--- config.mk ---
export PLATFORM = asap7
export DESIGN_NAME = axis_rr_arbiter
export DESIGN_NICKNAME = d
export VERILOG_FILES = /design/src/rtl/axis_rr_arbiter.sv
export SDC_FILE = /design/constraint.sdc
export NUM_CORES = 1
export LEC_CHECK = 0
export ABC_AREA = 1
export BUFFER_PORTS_ARGS = -buffer_cell BUFx2_ASAP7_75t_R
export CORE_MARGIN = 0.75
export CORE_UTILIZATION = 48
export CORNER = TC
export DETAILED_ROUTE_END_ITERATION = 16
export PLACE_DENSITY = 0.93
export RECOVER_POWER = 50
export SETUP_SLACK_MARGIN = 40.0
export SYNTH_ARGS = -nofsm -noshare
export SYNTH_HDL_FRONTEND = slang
export SYNTH_SLANG_ARGS = --single-unit
--- constraint.sdc ---
# times in ps, capacitances in fF
create_clock -name s_axis_clk -period 600 [get_ports s_axis_clk]
set_input_delay 120 -clock s_axis_clk [delete_from_list [all_inputs] [get_ports s_axis_clk]]
set_output_delay 120 -clock s_axis_clk [all_outputs]
set_load 1 [all_outputs]
--- src/rtl/axis_rr_arbiter.sv ---
// Round-robin AXI-Stream packet arbiter.
// Merges NUM_PORTS slave streams into one master stream feeding a shared FIFO.
// A port keeps the output for a whole packet. Data passes straight through
// with no register stage. One IDLE cycle always separates two packets.
module axis_rr_arbiter #(
   parameter int NUM_PORTS  = 4,
   parameter int DATA_WIDTH = 32
) (
   input  logic                            s_axis_clk,
   input  logic                            s_axis_reset,
   input  logic [NUM_PORTS-1:0]            s_axis_tvalid,
   input  logic [NUM_PORTS-1:0]            s_axis_tlast,
   input  logic [NUM_PORTS*DATA_WIDTH-1:0] s_axis_tdata,
   output logic [NUM_PORTS-1:0]            s_axis_tready,
   output logic                            m_axis_tvalid,
   output logic                            m_axis_tlast,
   output logic [DATA_WIDTH-1:0]           m_axis_tdata,
   input  logic                            m_axis_tready,
   output logic [NUM_PORTS-1:0]            grant_o,
   output logic                            busy_o,
   output logic [15:0]                     pkt_count_o
);

   localparam int IDX_W = (NUM_PORTS > 1) ? $clog2(NUM_PORTS) : 1;

   typedef enum logic {
      IDLE = 1'b0,
      PASS = 1'b1
   } state_t;

   state_t                 state_q;
   logic [NUM_PORTS-1:0]   grant_q;
   logic [IDX_W-1:0]       owner_q;
   logic [IDX_W-1:0]       last_grant_q;
   logic [15:0]            pkt_count_q;

   logic [IDX_W:0]         rr_sel;
   logic                   own_valid;
   logic                   own_last;
   logic [DATA_WIDTH-1:0]  own_data;
   logic                   pass_active;
   logic                   beat_xfer;
   logic                   pkt_done;

   // Round-robin search: first requester strictly after 'last', wrapping.
   // Returns {found, index}.
   function automatic logic [IDX_W:0] rr_pick(input logic [NUM_PORTS-1:0] req,
                                              input logic [IDX_W-1:0]     last);
      logic [IDX_W:0]   res;
      logic [IDX_W-1:0] idx;
      int               cand;
      res = '0;
      for (int k = 1; k <= NUM_PORTS; k++) begin
         cand = (int'(last) + k) % NUM_PORTS;
         idx  = IDX_W'(cand);
         if (!res[IDX_W] && req[idx]) begin
            res = {1'b1, idx};
         end
      end
      return res;
   endfunction

   assign pass_active = (state_q == PASS);
   assign rr_sel      = rr_pick(s_axis_tvalid, last_grant_q);

   // Select the locked owner's stream with constant-index slices
   always_comb begin
      own_valid = 1'b0;
      own_last  = 1'b0;
      own_data  = '0;
      for (int i = 0; i < NUM_PORTS; i++) begin
         if (owner_q == IDX_W'(i)) begin
            own_valid = s_axis_tvalid[i];
            own_last  = s_axis_tlast[i];
            own_data  = s_axis_tdata[i*DATA_WIDTH +: DATA_WIDTH];
         end
      end
   end

   // Pass-through toward the FIFO; data forced to zero when not valid
   always_comb begin
      m_axis_tvalid = pass_active & own_valid;
      m_axis_tlast  = pass_active & own_last;
      m_axis_tdata  = m_axis_tvalid ? own_data : '0;
      s_axis_tready = '0;
      for (int i = 0; i < NUM_PORTS; i++) begin
         if (pass_active && (owner_q == IDX_W'(i))) begin
            s_axis_tready[i] = m_axis_tready;
         end
      end
   end

   assign beat_xfer = m_axis_tvalid & m_axis_tready;
   assign pkt_done  = beat_xfer & m_axis_tlast;

   // Arbitration FSM: grant in IDLE, hold the lock in PASS until tlast transfers
   always_ff @(posedge s_axis_clk) begin
      if (s_axis_reset) begin
         state_q      <= IDLE;
         grant_q      <= '0;
         owner_q      <= '0;
         last_grant_q <= IDX_W'(NUM_PORTS - 1);
         pkt_count_q  <= '0;
      end else begin
         pkt_count_q <= pkt_count_q + 16'(pkt_done);
         case (state_q)
            IDLE: begin
               if (rr_sel[IDX_W]) begin
                  state_q <= PASS;
                  owner_q <= rr_sel[IDX_W-1:0];
                  grant_q <= NUM_PORTS'(1) << rr_sel[IDX_W-1:0];
               end
            end
            PASS: begin
               if (pkt_done) begin
                  state_q      <= IDLE;
                  grant_q      <= '0;
                  last_grant_q <= owner_q;
               end
            end
            default: begin
               state_q <= IDLE;
               grant_q <= '0;
            end
         endcase
      end
   end

   assign grant_o     = grant_q;
   assign busy_o      = pass_active;
   assign pkt_count_o = pkt_count_q;

endmodule

==> summary.txt <==
Run status
  • Status: finished, final reports clean

STA
  • Worst clock skew: 4.01 ps
  • Relative slew slack: 61.6%
  • Worst slew pin tran: between 100 and 150 ps
  • Max-slew violation count: 0
  • Setup_tns: 0 ps
  • Minimum clock period: 532 ps
  • Final hold violations: 0
  • Unrepaired setup endpoints after global routing: false
  • Max Fclk: 1880 MHz
  • Final setup viols: 0
  • Final worst path period share: between 80 and 90%

Placed design
  • Port Buf Inserts: 197
  • Placed insts: roughly 580
  • Post-DP HPWL: 1010 um
  • Routability cong.: roughly 0.54

Critical path
  • Crit Path Max Fanout: 35
  • R2r setup slk: 178 ps
  • Most used cell, CP: BUFx2
  • Peak per-stage delay on the critical path: just over 100 ps
  • Crit path launch type: flip-flop
  • Slowest cell on the critical path: DFFHQNx1
  • WP buf/inv: 3
  • CP arrival: a little over 400 ps
  • CP Cell Sequence: NOR2x2, BUFx2, INVx2, OA211x2, BUFx2
  • Kind of end point of the critical path: output port
  • Delay-heaviest family, CP: buffers and inverters
  • Crit Path Class: reg -> out
  • Critical Path RT: between 400 and 500 ps

GRT
  • Largest net degree at the start of global routing: 38
  • Total GRT Usage: 12.9%
  • First-pass GRT wire length: 1870 um
  • Number of global-route vias before repair: 4,012
  • GRT overflow: 0

Final layout
  • Share of cells above drive strength 1: 52.3%
  • Area occupied by multi-input gates: roughly 27 um2
  • Final non-filler cell total: a little under 600
  • Commonest non-fill, non-tap cell in the layout: BUFx2
  • Layout area overhead: 36.8%
  • Most frequent cells in the layout: BUFx2 (202), AO21x1 (42), INVx1 (41)
  • ANT cells: 0
  • Final net count: 656
  • Sequential cell area: about 7.3 um2
  • Fill count: 440

Power
  • Net switching power: 48.5 uW
  • PwrDens: 2760 nW/um2
  • Comb power frac: 48.7%
  • Cell-internal power: 96.6 uW
  • Peak supply drop: 1.05 mV
  • Reg power frac: 36.4%
  • Leak pwr: 47.9 nW
  • Clock network fraction of total power: 14.8%
  • Switching Share: 33.4%

Route
  • Drt initial violations: 129
  • Final WL: 1200 um
  • Pre-Repair DR Iteration Count: 4
  • Antenna violation net count after detailed routing: 0
  • Vias/cell: around 7.2
  • Via count: 4,193
  • Number of remaining DRC errors: 0
  • Routed wire per std cell: 2.07 um

Synthesis
  • Mapped cell area: ~38 um2
  • Seq cells post-synth: 25
  • Seq/Total Area, Yosys: 18.9%
  • Synth warn: 1
  • Syn Nets: 476
  • Synth Instances: 337
  • Mean area per synthesized cell: 0.114 um2
  • Yosys cell types: 33

Clock network
  • CTS H-tree depth: 1
  • TritonCTS clock tree: built
  • # hold bufs at CTS: 0
  • Post-CTS Resized: 0
  • Clock root buffer: BUFx2
  • CTS Buf Count: 3
  • Maximum clock insertion buffer count: 2
  • Clk Latency, worst-skew pair: roughly 50 ps
  • CTS clock-pin slew for the worst setup and hold paths: 41 ps
  • Post-CTS Setup Bufs: 0
  • Sink Count: 25

Die
  • IO Pins: 198
  • Die Wd: between 10 and 15 um
  • Die ar.: 109 um2
  • Core Region: 77.0 um2
  • Initial Util: 50.0%
  • Rows: 32
  • Die H: 10.5 um

Hold path
  • Worst Hold Class: reg -> reg

Run
  • Max-cap violations: 0
## synthesized netlist by cell type
| cell type | n | area share [%] |
|---|---|---|
| AO21x1 | 42 | 9.5 |
| INVx1 | 40 | 4.5 |
| AO221x1 | 32 | 12 |
| OA211x2 | 32 | 9.7 |
| NAND2x1 | 27 | 6.1 |
| DFFHQNx1 | 25 | 19 |
| BUFx2 | 20 | 3.8 |
| NOR2x1 | 19 | 4.3 |
| AOI21x1 | 15 | 4.5 |
| AND2x2 | 13 | 3.0 |
| OAI21x1 | 12 | 3.6 |
| AND3x1 | 11 | 2.5 |
| NAND3x1 | 10 | 4.2 |
| OA21x2 | 7 | 1.9 |
| AND4x1 | 5 | 1.3 |
| INVx2 | 4 | 0.61 |
| NOR2x2 | 4 | 1.5 |
| NAND2x2 | 3 | 1.1 |
| AND3x2 | 2 | 0.53 |
| AND2x4 | 1 | 0.38 |
| AND3x4 | 1 | 0.53 |
| BUFx12f | 1 | 0.68 |
| BUFx4f | 1 | 0.30 |
| BUFx6f | 1 | 0.38 |
| INVx3 | 1 | 0.19 |
| INVx4 | 1 | 0.23 |
| NAND3x2 | 1 | 0.76 |
| NOR3x1 | 1 | 0.42 |
| NOR3x2 | 1 | 0.76 |
| OAI22x1 | 1 | 0.38 |
| OR2x2 | 1 | 0.23 |
| XNOR2x2 | 1 | 0.42 |
| XOR2x1 | 1 | 0.45 |
## flip-flops by register name, indices dropped and copies added (netlist names)
signal	cells
pkt_count_o	16
grant_o	4
last_grant_q	2
owner_q	2
busy_o	1
## logic make-up after synthesis
family,count (synthesis),share of synthesized area [%]
DFF,25,18.9
and+or+nand+nor,100,27.7
xor gates and xnor gates,2,0.872
AOI/OAI and AO/OA,141,41.8
buffers and inverters,69,10.7
## cell type report
class | instances | share of cell area, %
clock buffer | 4 | 0.554
inverter | 46 | 4.04
multi-input combinational | 243 | 50.6
sequential | 25 | 13.9
tap | 64 | 3.55
timing repair buffer | 198 | 27.4
## per-stage QoR
stage / cell area [um2] / power [mW] / setup WS [ps] / util [%] / hold slack (ps)
final: 52.6 / 0.145 / 67.8 / 68.4 / 54.5
after global routing: 52.6 / 0.150 / 50.9 / 68.4 / 57.7
after CTS: 53.1 / 0.146 / 46.0 / 69.0 / 54.7
after detailed placement: 52.8 / 0.126 / 109 / 68.6 / 56.1
after global placement: 52.8 / 0.125 / 124 / 68.6 / 53.2
after floorplan: 38.5 / 0.103 / 228 / - / 51.5
## routing by layer
layer	wire, um	GRT usage [%]	vias up
M3	518	25.7	414
M7	0	0	-
M2	346	26.0	2075
M6	0	0	0
M4	214	5.15	131
M5	121	6.28	0
M1	-	-	1573
## worst paths after layout
path	from	to	cells past startpoint
hold reg to reg	pkt_count_o[4]$_SDFF_PP0_	pkt_count_o[4]$_SDFF_PP0_	1
hold / removal	pkt_count_o[4]$_SDFF_PP0_	pkt_count_o[4]$_SDFF_PP0_	1
setup / recovery	owner_q[1]$_SDFFE_PP0P_	m_axis_tdata[3]	5
setup reg to reg	owner_q[1]$_SDFFE_PP0P_	pkt_count_o[8]$_SDFF_PP0_	9
## power groups by stage
stage	logic (mW)	clock network, mW	registers (mW)
after global placement	0.0700	0	0.0551
after CTS	0.0709	0.0217	0.0529
final	0.0707	0.0215	0.0529
after floorplan	0.0488	0	0.0537
after detailed placement	0.0707	0	0.0552
after global routing	0.0739	0.0228	0.0530
(Power assumes the default switching activity.)
